[config.mk]
export PLATFORM = ihp-sg13g2
export DESIGN_NAME = bpm_stream_merger
export DESIGN_NICKNAME = d
export VERILOG_FILES = /design/src/rtl/bpm_stream_merger.sv
export SDC_FILE = /design/constraint.sdc
export NUM_CORES = 1
export LEC_CHECK = 0
export BUFFER_PORTS_ARGS = -buffer_cell sg13g2_buf_4
export CAP_MARGIN = 20
export CORE_ASPECT_RATIO = 1.4
export CORE_UTILIZATION = 40
export DETAILED_ROUTE_END_ITERATION = 10
export GPL_ROUTABILITY_DRIVEN = 0
export PLACE_DENSITY = 0.62
export SYNTH_ARGS = -nofsm -noshare
export SYNTH_HDL_FRONTEND = slang
export SYNTH_SLANG_ARGS = --single-unit
export TNS_END_PERCENT = 5
[constraint.sdc]
create_clock -name clk -period 2.38 [get_ports clk]
set_input_delay 0.238 -clock clk [delete_from_list [all_inputs] [get_ports clk]]
set_output_delay 0.238 -clock clk [all_outputs]
set_load 0.03 [all_outputs]
[src/rtl/bpm_stream_merger.sv]
// Merges the CCW and CW BPM packet streams into one AXI stream.
// Each link buffers whole validated packets; a round-robin arbiter drains them.

module bpm_link_buf #(
  parameter int          PKT_SIZE_WORDS = 4,
  parameter int          FIFO_PKTS      = 2,
  parameter logic [15:0] MAGIC          = 16'hA5BE,
  localparam int         CW             = $clog2(FIFO_PKTS + 1)
) (
  input  logic          clk,
  input  logic          resetn,
  input  logic          enable,
  input  logic [31:0]   tdata,
  input  logic          tlast,
  input  logic          tvalid,
  input  logic          rd_en,
  output logic [32:0]   rd_word,
  output logic [CW-1:0] pkt_cnt,
  output logic [15:0]   drop_cnt,
  output logic [15:0]   bad_cnt
);
  localparam int DEPTH = FIFO_PKTS * PKT_SIZE_WORDS;
  localparam int PW    = (DEPTH > 1) ? $clog2(DEPTH) : 1;
  localparam int OW    = $clog2(DEPTH + 1);
  localparam int IW    = $clog2(PKT_SIZE_WORDS + 1);

  typedef enum logic [1:0] {IN_HDR, IN_BODY, IN_SKIP} in_state_t;

  logic [32:0]   mem [DEPTH];
  in_state_t     in_st, in_st_n;
  logic [PW-1:0] wr_ptr, cmt_ptr, rd_ptr;
  logic [OW-1:0] occ, occ_eff;
  logic [IW-1:0] idx;
  logic          hdr_ok, ok_hdr, at_last, room, rd_last;
  logic          accept, wr_en, commit, rewind, bad, drop;

  function automatic logic [PW-1:0] inc(input logic [PW-1:0] p);
    return (p == PW'(DEPTH - 1)) ? '0 : p + 1'b1;
  endfunction

  function automatic logic [15:0] sat(input logic [15:0] c);
    return (c == 16'hFFFF) ? c : c + 16'd1;
  endfunction

  assign rd_word = mem[rd_ptr];
  assign rd_last = rd_en & rd_word[32];
  assign at_last = (idx == IW'(PKT_SIZE_WORDS - 1));
  assign ok_hdr  = (in_st == IN_HDR) ? (tdata[31:16] == MAGIC) : hdr_ok;
  // occ counts committed, unread words; a word read this cycle frees its slot now
  assign occ_eff = occ - OW'(rd_en);
  assign room    = (occ_eff <= OW'(DEPTH - PKT_SIZE_WORDS));

  always_comb begin
    in_st_n = in_st;
    accept  = 1'b0;
    wr_en   = 1'b0;
    commit  = 1'b0;
    rewind  = 1'b0;
    bad     = 1'b0;
    drop    = 1'b0;
    if (tvalid) begin
      case (in_st)
        IN_HDR: begin
          if (!enable) begin
            if (!tlast) in_st_n = IN_SKIP;
          end else if (!room) begin
            drop = 1'b1;
            if (!tlast) in_st_n = IN_SKIP;
          end else begin
            accept = 1'b1;
          end
        end
        IN_BODY: accept = 1'b1;
        default: if (tlast) in_st_n = IN_HDR;
      endcase
    end
    if (accept) begin
      if (tlast) begin
        in_st_n = IN_HDR;
        if (at_last && ok_hdr) begin
          wr_en  = 1'b1;
          commit = 1'b1;
        end else begin
          bad    = 1'b1;
          rewind = 1'b1;
        end
      end else if (at_last) begin
        // missing tlast: drop what we have and swallow beats up to the next tlast
        bad     = 1'b1;
        rewind  = 1'b1;
        in_st_n = IN_SKIP;
      end else begin
        wr_en   = 1'b1;
        in_st_n = IN_BODY;
      end
    end
  end

  always_ff @(posedge clk) begin
    if (wr_en) mem[wr_ptr] <= {tlast, tdata};
  end

  always_ff @(posedge clk) begin
    if (!resetn) begin
      in_st    <= IN_HDR;
      wr_ptr   <= '0;
      cmt_ptr  <= '0;
      rd_ptr   <= '0;
      occ      <= '0;
      idx      <= '0;
      hdr_ok   <= 1'b0;
      pkt_cnt  <= '0;
      drop_cnt <= '0;
      bad_cnt  <= '0;
    end else begin
      in_st <= in_st_n;
      if (accept) begin
        idx    <= (in_st_n == IN_BODY) ? idx + 1'b1 : '0;
        hdr_ok <= ok_hdr;
      end
      if (commit) begin
        wr_ptr  <= inc(wr_ptr);
        cmt_ptr <= inc(wr_ptr);
      end else if (rewind) begin
        wr_ptr <= cmt_ptr;
      end else if (wr_en) begin
        wr_ptr <= inc(wr_ptr);
      end
      if (rd_en) rd_ptr <= inc(rd_ptr);
      occ     <= occ_eff + (commit ? OW'(PKT_SIZE_WORDS) : '0);
      pkt_cnt <= pkt_cnt + CW'(commit) - CW'(rd_last);
      if (drop) drop_cnt <= sat(drop_cnt);
      if (bad)  bad_cnt  <= sat(bad_cnt);
    end
  end
endmodule

module bpm_stream_merger #(
  parameter int          PKT_SIZE_WORDS = 4,
  parameter int          FIFO_PKTS      = 2,
  parameter logic [15:0] MAGIC          = 16'hA5BE
) (
  input  logic        clk,
  input  logic        resetn,
  input  logic        enable,
  input  logic [31:0] ccw_tdata,
  input  logic        ccw_tlast,
  input  logic        ccw_tvalid,
  input  logic [31:0] cw_tdata,
  input  logic        cw_tlast,
  input  logic        cw_tvalid,
  output logic [31:0] m_tdata,
  output logic        m_tlast,
  output logic        m_tvalid,
  input  logic        m_tready,
  output logic        m_tuser,
  output logic [15:0] ccw_drop_cnt,
  output logic [15:0] cw_drop_cnt,
  output logic [15:0] ccw_bad_cnt,
  output logic [15:0] cw_bad_cnt
);
  localparam int NL = 2;
  localparam int CW = $clog2(FIFO_PKTS + 1);

  typedef enum logic {IDLE, SEND} arb_state_t;

  // link index 0 = CCW, 1 = CW (matches m_tuser encoding)
  logic [NL-1:0][31:0]   s_tdata;
  logic [NL-1:0]         s_tlast, s_tvalid, rd_en, elig;
  logic [NL-1:0][32:0]   rd_word;
  logic [NL-1:0][CW-1:0] pkt_cnt;
  logic [NL-1:0][15:0]   drop_cnt, bad_cnt;

  arb_state_t state, state_n;
  logic       grant, grant_n, last_srv, last_n, ref_last, end_pkt;
  logic [32:0] cur;

  assign s_tdata  = {cw_tdata, ccw_tdata};
  assign s_tlast  = {cw_tlast, ccw_tlast};
  assign s_tvalid = {cw_tvalid, ccw_tvalid};

  for (genvar i = 0; i < NL; i++) begin : g_link
    bpm_link_buf #(
      .PKT_SIZE_WORDS(PKT_SIZE_WORDS),
      .FIFO_PKTS     (FIFO_PKTS),
      .MAGIC         (MAGIC)
    ) u_link (
      .clk     (clk),
      .resetn  (resetn),
      .enable  (enable),
      .tdata   (s_tdata[i]),
      .tlast   (s_tlast[i]),
      .tvalid  (s_tvalid[i]),
      .rd_en   (rd_en[i]),
      .rd_word (rd_word[i]),
      .pkt_cnt (pkt_cnt[i]),
      .drop_cnt(drop_cnt[i]),
      .bad_cnt (bad_cnt[i])
    );
  end

  assign cur     = rd_word[grant];
  assign end_pkt = (state == SEND) && m_tready && cur[32];

  always_comb begin
    state_n  = state;
    grant_n  = grant;
    last_n   = last_srv;
    ref_last = last_srv;
    elig     = '0;
    rd_en    = '0;
    case (state)
      IDLE: begin
        elig[0] = (pkt_cnt[0] != '0);
        elig[1] = (pkt_cnt[1] != '0);
      end
      default: begin
        rd_en[grant] = m_tready;
        if (end_pkt) begin
          // the packet being finished is still counted, so its link needs two
          state_n       = IDLE;
          last_n        = grant;
          ref_last      = grant;
          elig[grant]   = (pkt_cnt[grant] > CW'(1));
          elig[~grant]  = (pkt_cnt[~grant] != '0);
        end
      end
    endcase
    if (elig != '0) begin
      state_n = SEND;
      grant_n = (&elig) ? ~ref_last : elig[1];
    end
  end

  always_ff @(posedge clk) begin
    if (!resetn) begin
      state    <= IDLE;
      grant    <= 1'b0;
      last_srv <= 1'b1;
    end else begin
      state    <= state_n;
      grant    <= grant_n;
      last_srv <= last_n;
    end
  end

  assign m_tvalid     = (state == SEND);
  assign m_tdata      = m_tvalid ? cur[31:0] : '0;
  assign m_tlast      = m_tvalid & cur[32];
  assign m_tuser      = m_tvalid & grant;
  assign ccw_drop_cnt = drop_cnt[0];
  assign cw_drop_cnt  = drop_cnt[1];
  assign ccw_bad_cnt  = bad_cnt[0];
  assign cw_bad_cnt   = bad_cnt[1];
endmodule

==> results of run 1 <==
## per-stage QoR
step / hold WS, ns / util (%) / setup slack, ns
after global placement: 0.265 / 44.8 / 0.0803
after detailed placement: 0.273 / 44.8 / -0.0266
after CTS: 0.0356 / 48.4 / 0.00731
after global routing: 0.0359 / 48.4 / 0.00863
after floorplan: 0.252 / - / 0.544
final: 0.114 / 48.4 / 0.179
## layout make-up
type | instances | share of cell area (%)
Sequential cell | 643 | 46.1
Multi-Input combinational cell | 1388 | 32.3
Clock buffer | 114 | 7.57
Timing Repair Buffer | 413 | 6.91
Tie cell | 643 | 6.83
Inverter | 31 | 0.250
## logic make-up (layout without fill, tap and decap cells)
logic type,Yosys count,in the layout
compound gates,147,147
flops,643,643
simple gates,468,468
mux,707,707
buf+inv,313,558
xor+xnor,66,66
other cells,1,643
## flip-flops by register name (all words and copies together), names as in the netlist, named ones only
register and count:
last_srv 1, g_link.u_link.bad_cnt 32, g_link.u_link.drop_cnt 32, g_link.u_link.cmt_ptr 6, g_link.u_link.in_st 4, g_link.u_link.idx 6
m_tvalid 1, g_link.u_link.hdr_ok 2, g_link.u_link.pkt_cnt 4, g_link.u_link.occ 8, g_link.u_link.mem 528, g_link.u_link.rd_ptr 6
g_link.u_link.wr_ptr 6, grant 1
## metal layers
| metal | up-vias | track usage, % | part of all wire [%] |
|---|---|---|---|
| Metal5 | - | 0 | 0 |
| Metal4 | 0 | 0.105 | 1.1 |
| Metal3 | 166 | 12.7 | 44 |
| Metal2 | 8695 | 19.9 | 55 |
| Metal1 | 10100 | - | - |
## worst max-delay path, delay by kind of cell, from the launching register on
kind	cells	cell delay [ns]
buffers and inverters	3	0.61
muxes	2	0.47
DFF	1	0.33
and+or+nand+nor	2	0.15
AOI/OAI and AO/OA	1	0.06
## placed cells by master (no fill, tap or decap), types with 9 or more instances in the layout
cell type / instances
buf_2: 54
xnor2_1: 28
or2_1: 9
dfrbpq_1: 642
o21ai_1: 62
buf_8: 18
nand3_1: 37
buf_4: 183
nand2_1: 87
buf_16: 114
and2_1: 73
a21oi_1: 60
nand3b_1: 10
nor3_1: 23
tiehi: 643
mux4_1: 131
nor2b_1: 45
and4_1: 13
nor2_1: 99
inv_1: 30
nand4_1: 30
mux2_1: 576
xor2_1: 38
buf_1: 158
## power by group through the flow
stage	clock network (mW)	registers, mW	logic [mW]
global route	10.8	15.8	1.76
CTS	10.4	15.7	1.61
global placement	0	15.8	1.58
finish	10.3	15.7	1.59
floorplan	0	15.7	1.19
detailed placement	0	15.8	1.59
## final timing paths
check	start	endpoint	slack, ns
max	flop	m_tdata[2]	0.18
min	ccw_tdata[4]	g_link[0].u_link.mem[6][4]	0.11
max reg2reg	m_tvalid	g_link[1].u_link.mem[6][18]	0.25
min reg2reg	g_link[0].u_link.idx[2]	g_link[0].u_link.idx[2]	0.28
==> impl_metrics.toml, run 1 <==
[synth]
yosysWarnings = 1
yosys-top-cells-area = "dfrbpq_1, mux2_1, mux4_1"
synth_simple_gate_area_share_pct = 7.40
synth-compound-area-share_pct = 2.51
synth_top_area_cell = "dfrbpq_1"
synth_area_sq_um = 57100
ys_seq_area_share_pct = 55.2
synth_xor_area_share_pct = 1.68
synth_top_area_share_pct = 55.2
synth_most_common_cell = "dfrbpq_1"
synthMuxAreaShare_pct = 27.1
synth_common_cells = "dfrbpq_1, mux2_1, buf_1, mux4_1, nor2_1"
synth_flop_cell = "dfrbpq_1"
synth.distinct_cells = 40
syn_inst = 2345
synth_comb_area_leader = "multiplexers"
synth_seq_cells = 643
syn_area_per_cell_sq_um = 24.3

[timing]
tightest_slew_ns = 0.468
drv_fanout = 1
fmax_ghz = 0.454
relSlewSlack_pct = 81.3
finalMaxSlewViolations = 0
rsz0062_at_grt = "false"
hold_viol = 0
skew_ns = 0.00958
final.setup.tns_ns = 0
post-route-min-period_ns = 2.20
min_period_over_period_pct = 92.5
setup_viol = 0

[power_and_ir_drop]
swShare_pct = 15.7
power.internal_mw = 23.3
power_mw = 27.6
p_leak_nw = 5020
p_switching_mw = 4.35
pwr-share-seq_pct = 56.9
clockPowerShare_pct = 37.4
p_per_area_nw_per_um2 = 405
share_comb_of_total_power_pct = 5.8
ir_drop_v = 0.00669

[placement]
place_inst = 3118
portBuffers = 170
dpl.hpwl_um = 79600
placed_cell_area_sq_um = 63100

[finish]
drive_gt1_share_pct = 12.1
multi_input_comb_area_sq_um = 22100
finalInstanceArea_sq_um = 68300
final.fill_count = 7613
final-seq-area_sq_um = 31500
area_growth_pct = 19.6
num_antenna_cells = 0
final_cells = 3232
final_nets = 3290

[clock_network]
cts_setup_buffers = 0
cts_sinks = 643
cts_hold_buf = 0
cts_resized = 0
htreeDepth = 4
clk_latency_ns = 0.35
cts_tree = "done"
cts.reportedPaths.clkPinSlew_ns = 0.02
clock-root-buffer = "buf_16"
clockBufferDepth = 3
numCtsBuffers = 98

[routing]
via_count = 18900
firstDrtPassIters = 5
drt-metal2-wl_um = 57100
drcViolationCount = 0
route.metal3.wl_um = 46100
ant_nets = 0
wirelength_um = 104000
drtIter0Drc = 839
wl_metal4_um = 1170
via_per_inst = 5.85
wl_per_cell_um = 32.3

[global_routing]
grt_pass1_wl_um = 158000
grt-ovfl-total = 0
grt_pass1_vias = 21000
grt.total_usage_pct = 7.98
antenna_found_initial = 0
grt_max_degree = 17

[floorplan]
die_w_um = 354
core_area_sq_um = 141000
rows = 117
tap_cells = 0
die-area_sq_um = 171000
initial_utilization_pct = 40.5
die_h_um = 482
num_io_pins = 171

[setup_path]
crit_path_frequent_cell = "buf_2"
endpoint_kind = "output pin"
cp_slowest_stage_delay_ns = 0.33
required_ns = 2.14
start_kind = "flop"
critical_path_class = "flop to output pin"
worstRegToRegCells = 10
cpMaxStageDelayCell = "dfrbpq_1"
cp_data_arrival_time_ns = 1.96
crit_chain = "buf_2 > buf_2 > mux4_1 > mux2_1 > nand2_1 > o21ai_1 > and2_1 > buf_4"
worstPathMaxFanout = 8

[hold_path]
min_path_type = "input port to flop"
min_path_cells = 2

[flow_run]
maxCapViolCount = 0

[status]
violations = "max-fanout violations"
status = "complete, but fails checks"
(Power assumes the default switching activity.)
==> run 2, diff against run 1 <==
--- a/config.mk
+++ b/config.mk
@@ -8,10 +8,11 @@
 export BUFFER_PORTS_ARGS = -buffer_cell sg13g2_buf_4
 export CAP_MARGIN = 20
 export CORE_ASPECT_RATIO = 1.4
-export CORE_UTILIZATION = 40
+export CORE_MARGIN = 20
+export CORE_UTILIZATION = 44
 export DETAILED_ROUTE_END_ITERATION = 10
 export GPL_ROUTABILITY_DRIVEN = 0
-export PLACE_DENSITY = 0.62
+export PLACE_DENSITY = 0.67
 export SYNTH_ARGS = -nofsm -noshare
 export SYNTH_HDL_FRONTEND = slang
 export SYNTH_SLANG_ARGS = --single-unit
==> run 2 against run 1 <==
Effect of this change:
- the flow still finishes with violations (max-fanout violations)
- global-route usage increased by 0.43 points
- sequential share of layout area decreased by 0.11 points
- die area decreased by 6.0%
- wire length decreased by 0.44%
- first-iteration DRC count decreased by 13%
- critical path type unchanged
- largest cell class unchanged
- largest power group unchanged
==> impl_metrics.toml, run 2 (synthesis results as in run 1) <==
[status]
status = "complete, but fails checks"
violations = "max-fanout violations"

[setup_path]
cp_data_arrival_time_ns = 1.94
endpoint_kind = "output pin"
crit_chain = "buf_2 > buf_1 > mux4_1 > nor2b_1 > a21oi_1 > o21ai_1 > and2_1 > buf_4"
cpMaxStageDelayCell = "buf_1"
cp_slowest_stage_delay_ns = 0.32
critical_path_class = "flop to output pin"
start_kind = "flop"
worstPathMaxFanout = 8
required_ns = 2.14

[routing]
route.metal3.wl_um = 45300
via_per_inst = 5.80
wl_metal4_um = 922
via_count = 18700
wl_per_cell_um = 32.1
wirelength_um = 104000
ant_nets = 0
firstDrtPassIters = 4
drtIter0Drc = 728
drt-metal2-wl_um = 57700
drcViolationCount = 0

[global_routing]
grt.total_usage_pct = 8.42
grt_pass1_vias = 20700
grt-ovfl-total = 0
grt_max_degree = 17
antenna_found_initial = 0
grt_pass1_wl_um = 157000

[clock_network]
cts_setup_buffers = 0
clockBufferDepth = 3
clock-root-buffer = "buf_16"
cts_sinks = 643
numCtsBuffers = 98
cts_tree = "done"
cts.reportedPaths.clkPinSlew_ns = 0.03
cts_hold_buf = 0
htreeDepth = 4
clk_latency_ns = 0.35

[floorplan]
die_h_um = 466
die-area_sq_um = 161000
core_area_sq_um = 129000
initial_utilization_pct = 44.4
die_w_um = 344
tap_cells = 0
num_io_pins = 171
rows = 112

[power_and_ir_drop]
p_per_area_nw_per_um2 = 404
ir_drop_v = 0.00493
power_mw = 27.6
p_leak_nw = 4250

[placement]
dpl.hpwl_um = 79600
portBuffers = 170
pre_cts_slack_ns = 0.0246
place_inst = 3118

[timing]
finalMaxSlewViolations = 0
tightest_slew_ns = 0.446
relSlewSlack_pct = 82.2
skew_ns = 0.0201
drv_fanout = 1
post-route-min-period_ns = 2.18
fmax_ghz = 0.459
rsz0062_at_grt = "true"
hold_viol = 0
fin_ws_ns = 0.202
setup_viol = 0
min_period_over_period_pct = 91.5

[finish]
reg_top3 = "g_link.u_link.mem (528), g_link.u_link.bad_cnt (32), g_link.u_link.drop_cnt (32)"
final_cells = 3232
final_nets = 3290
final.fill_count = 6616
regMostFlops = "g_link.u_link.mem"
largest_reg_flops = 528
mostFrequentLayoutCells = "dfrbpq_1, tiehi, mux2_1, buf_4, buf_1"
drive_gt1_share_pct = 12.3
area_growth_pct = 19.9
num_antenna_cells = 0

[flow_run]
maxCapViolCount = 0

[hold_path]
min_path_type = "input port to flop"
## run 2: changes by cell type in the layout (fill, tap and decap cells not counted)
cell,change
buf_8,+10
buf_1,-6
buf_2,-4
a21oi_1,-2
a21oi_2,+2
dfrbpq_1,+1
dfrbpq_2,-1
## run 2: stage by stage
stage | setup TNS [ns] | cell area, sq um | hold WS [ns] | utilization, %
2_1_floorplan | 0 | 61700 | 0.252 | -
3_3_place_gp | 0 | 63300 | 0.263 | 49.2
3_5_place_dp | 0 | 63300 | 0.270 | 49.2
4_1_cts | 0 | 68400 | 0.0141 | 53.2
5_1_grt | -0.0166 | 68400 | 0.00228 | 53.2
6_report | 0 | 68400 | 0.107 | 53.2
## run 2: final cells by class
| cell class | count | area (sq um) | area share (%) |
|---|---|---|---|
| Clock buffer | 114 | 5170 | 7.55 |
| Inverter | 31 | 171 | 0.249 |
| Multi-Input combinational cell | 1388 | 22100 | 32.2 |
| Sequential cell | 643 | 31500 | 46.0 |
| Tie cell | 643 | 4670 | 6.82 |
| Timing Repair Buffer | 413 | 4870 | 7.12 |
## run 2: final timing paths
check	from	to	slack [ns]	depth (start not counted)
min reg2reg	g_link[0].u_link.idx[2]	g_link[0].u_link.idx[2]	0.27	1
max reg2reg	m_tvalid	g_link[1].u_link.mem[4][12]	0.30	8
min	ccw_tdata[5]	g_link[0].u_link.mem[3][5]	0.11	2
max	flop	m_tdata[4]	0.20	8
## run 2: per-layer routing
| metal | vias to the layer above | track usage, % | share of wire [%] |
|---|---|---|---|
| Metal4 | 0 | 0.0262 | 0.89 |
| Metal1 | 10000 | - | - |
| Metal2 | 8525 | 20.9 | 55 |
| Metal5 | - | 0 | 0 |
| Metal3 | 160 | 13.4 | 44 |
## run 2: where the power goes
part           total (mW)  switching [mW]  internal [mW]
Clock                10.3            3.34           6.94
Combinational        1.63           0.775          0.857
Sequential           15.7           0.226           15.5
## run 2: critical path: cells and delay by family (launching register included)
family	cells	cell delay, ns
compound gates	2	0.17
buf+inv	3	0.67
flops	1	0.25
mux	1	0.25
simple gates	2	0.25
## run 2: what timing repair did
item	4_1_cts	5_1_grt
pin swaps	0	0
resized for setup	1	7
setup endpoints to repair	1	11
==> run 3, diff against run 2 <==
==> constraint.sdc (replaced) <==
create_clock -name clk -period 2.5 [get_ports clk]
set_input_delay 0.25 -clock clk [delete_from_list [all_inputs] [get_ports clk]]
set_output_delay 0.25 -clock clk [all_outputs]
set_load 0.03 [all_outputs]
==> run 3 against run 2 <==
Effect of this change:
- the run still ends with max-fanout violations unresolved
- wire length increased by 0.90%
- sequential cell count unchanged
- clock skew decreased by 0.0011 ns
==> impl_metrics.toml, run 3 (synthesis results as in run 1) <==
[status]
status = "complete, but fails checks"
violations = "max-fanout violations"

[clock_network]
clockBufferDepth = 3
clock-root-buffer = "buf_16"
numCtsBuffers = 98
htreeDepth = 4
cts_sinks = 643
cts.reportedPaths.clkPinSlew_ns = 0.03
cts_hold_buf = 0
clk_latency_ns = 0.36
cts_tree = "done"

[timing]
hold_ws_ns = 0.123
fmax_ghz = 0.434
setup_viol = 0
relSlewSlack_pct = 81.3
final.setup.tns_ns = 0
skew_ns = 0.0190
tightest_slew_ns = 0.469
rsz0062_at_grt = "false"
finalMaxSlewViolations = 0
drv_fanout = 1
post-route-min-period_ns = 2.30
min_period_over_period_pct = 92.1
hold_viol = 0

[global_routing]
grt_pass1_wl_um = 158000
grt.total_usage_pct = 8.49
grt_max_degree = 17
grt-ovfl-total = 0
antenna_found_initial = 0
grt_pass1_vias = 20800

[floorplan]
tap_cells = 0
die_w_um = 344
initial_utilization_pct = 44.4
core_area_sq_um = 129000
die-area_sq_um = 161000
die_h_um = 466
num_io_pins = 171
rows = 112

[finish]
area_growth_pct = 19.4
num_antenna_cells = 0
final_nets = 3283
largest_reg_flops = 528
final_core_util_pct = 53.0
mostFrequentLayoutCells = "dfrbpq_1, tiehi, mux2_1, buf_4, buf_1"
drive_gt1_share_pct = 11.8
regMostFlops = "g_link.u_link.mem"
finalInstanceArea_sq_um = 68200
final.fill_count = 6616
reg_top3 = "g_link.u_link.mem (528), g_link.u_link.bad_cnt (32), g_link.u_link.drop_cnt (32)"

[routing]
via_count = 18800
wl_per_cell_um = 32.5
drtIter0Drc = 805
wirelength_um = 105000
firstDrtPassIters = 4
drcViolationCount = 0
ant_nets = 0
via_per_inst = 5.84

[power_and_ir_drop]
power_mw = 26.3
p_switching_mw = 4.16
share_comb_of_total_power_pct = 5.9
clockPowerShare_pct = 37.2
ir_drop_v = 0.00709
p_leak_nw = 4260
power.internal_mw = 22.2
p_per_area_nw_per_um2 = 386
swShare_pct = 15.8
pwr-share-seq_pct = 56.8

[setup_path]
r2r-end = "g_link[1].u_link.mem[5][25]"
endpoint_kind = "output pin"
required_ns = 2.25
r2r_start = "m_tvalid"
start_kind = "flop"
r2r_slack_ns = 0.37
cpMaxStageDelayCell = "dfrbpq_1"
crit_chain = "buf_1 > buf_1 > mux4_1 > nor2b_1 > a21oi_1 > o21ai_1 > and2_1 > buf_4"
critical_path_class = "flop to output pin"
worstRegToRegCells = 9
cp_slowest_stage_delay_ns = 0.42
crit_path_frequent_cell = "buf_1"
worstPathMaxFanout = 8
cp_data_arrival_time_ns = 2.05

[hold_path]
min_path_cells = 2
whs_endpoint = "g_link[1].u_link.mem[0][13]"
min_from = "cw_tdata[13]"
min_path_type = "input port to flop"

[placement]
portBuffers = 170
placed_cell_area_sq_um = 63000
dpl.hpwl_um = 80400

[flow_run]
maxCapViolCount = 0
==> run 3: cell types whose count changed in the layout (fill, tap and decap cells not counted) <==
| cell | previous run | this run |
|---|---|---|
| a21oi_1 | 58 | 60 |
| a21oi_2 | 4 | 2 |
| buf_1 | 152 | 161 |
| buf_2 | 50 | 46 |
| buf_4 | 183 | 185 |
| buf_8 | 28 | 14 |
==> run 3: routing by layer <==
metal   vias up  track usage [%]  part of all wire [%]  routed length, um
Metal5        -                0                0.0019                  2
Metal4        2           0.0236                  0.97               1020
Metal3      196             13.5                    44              46200
Metal2     8600             21.2                    55              57600
Metal1    10000                -                     -                  -
==> run 3: how the worst max path moves through the flow <==
stage / endpoint / slack, ns
finish: m_tdata[23] / 0.20
global route: m_tdata[5] / 0.02
CTS: m_tdata[5] / 0.11
detailed placement: g_link[1].u_link.mem[4][25] / 0.21
global placement: g_link[1].u_link.mem[4][30] / 0.25
floorplan: g_link[1].u_link.mem[5][16] / 0.66
==> run 3: critical path: cells and delay by family (launching register included) <==
family	cells	cell delay [ns]
compound gates	2	0.25
buf+inv	3	0.62
flops	1	0.42
mux	1	0.14
simple gates	2	0.26
==> run 3: per-stage QoR <==
step           instances  setup slack, ns
6_report            3225            0.197
5_1_grt             3225           0.0184
4_1_cts             3225            0.107
3_5_place_dp        3111            0.213
3_3_place_gp        3111            0.253
2_1_floorplan       2987            0.664
==> run 3: power by group through the flow <==
stage | Clock, mW | Combinational (mW) | Sequential (mW)
finish | 9.81 | 1.56 | 15.0
global route | 10.3 | 1.70 | 15.0
CTS | 9.90 | 1.56 | 15.0
detailed placement | 0 | 1.54 | 15.1
global placement | 0 | 1.53 | 15.1
floorplan | 0 | 1.13 | 15.0
==> run 3: cell type report <==
class	count	area, sq um	area share, %
repair buffers	406	4600	6.75
inverters	31	171	0.250
multi-input cells	1388	22100	32.4
flip-flops and latches	643	31500	46.2
tie cells	643	4670	6.85
clock buffers	114	5170	7.59
==> run 3: what timing repair did <==
action,in CTS,in global routing
resized for setup,0,1
setup buffers,0,0
endpoints found under the setup margin,0,4
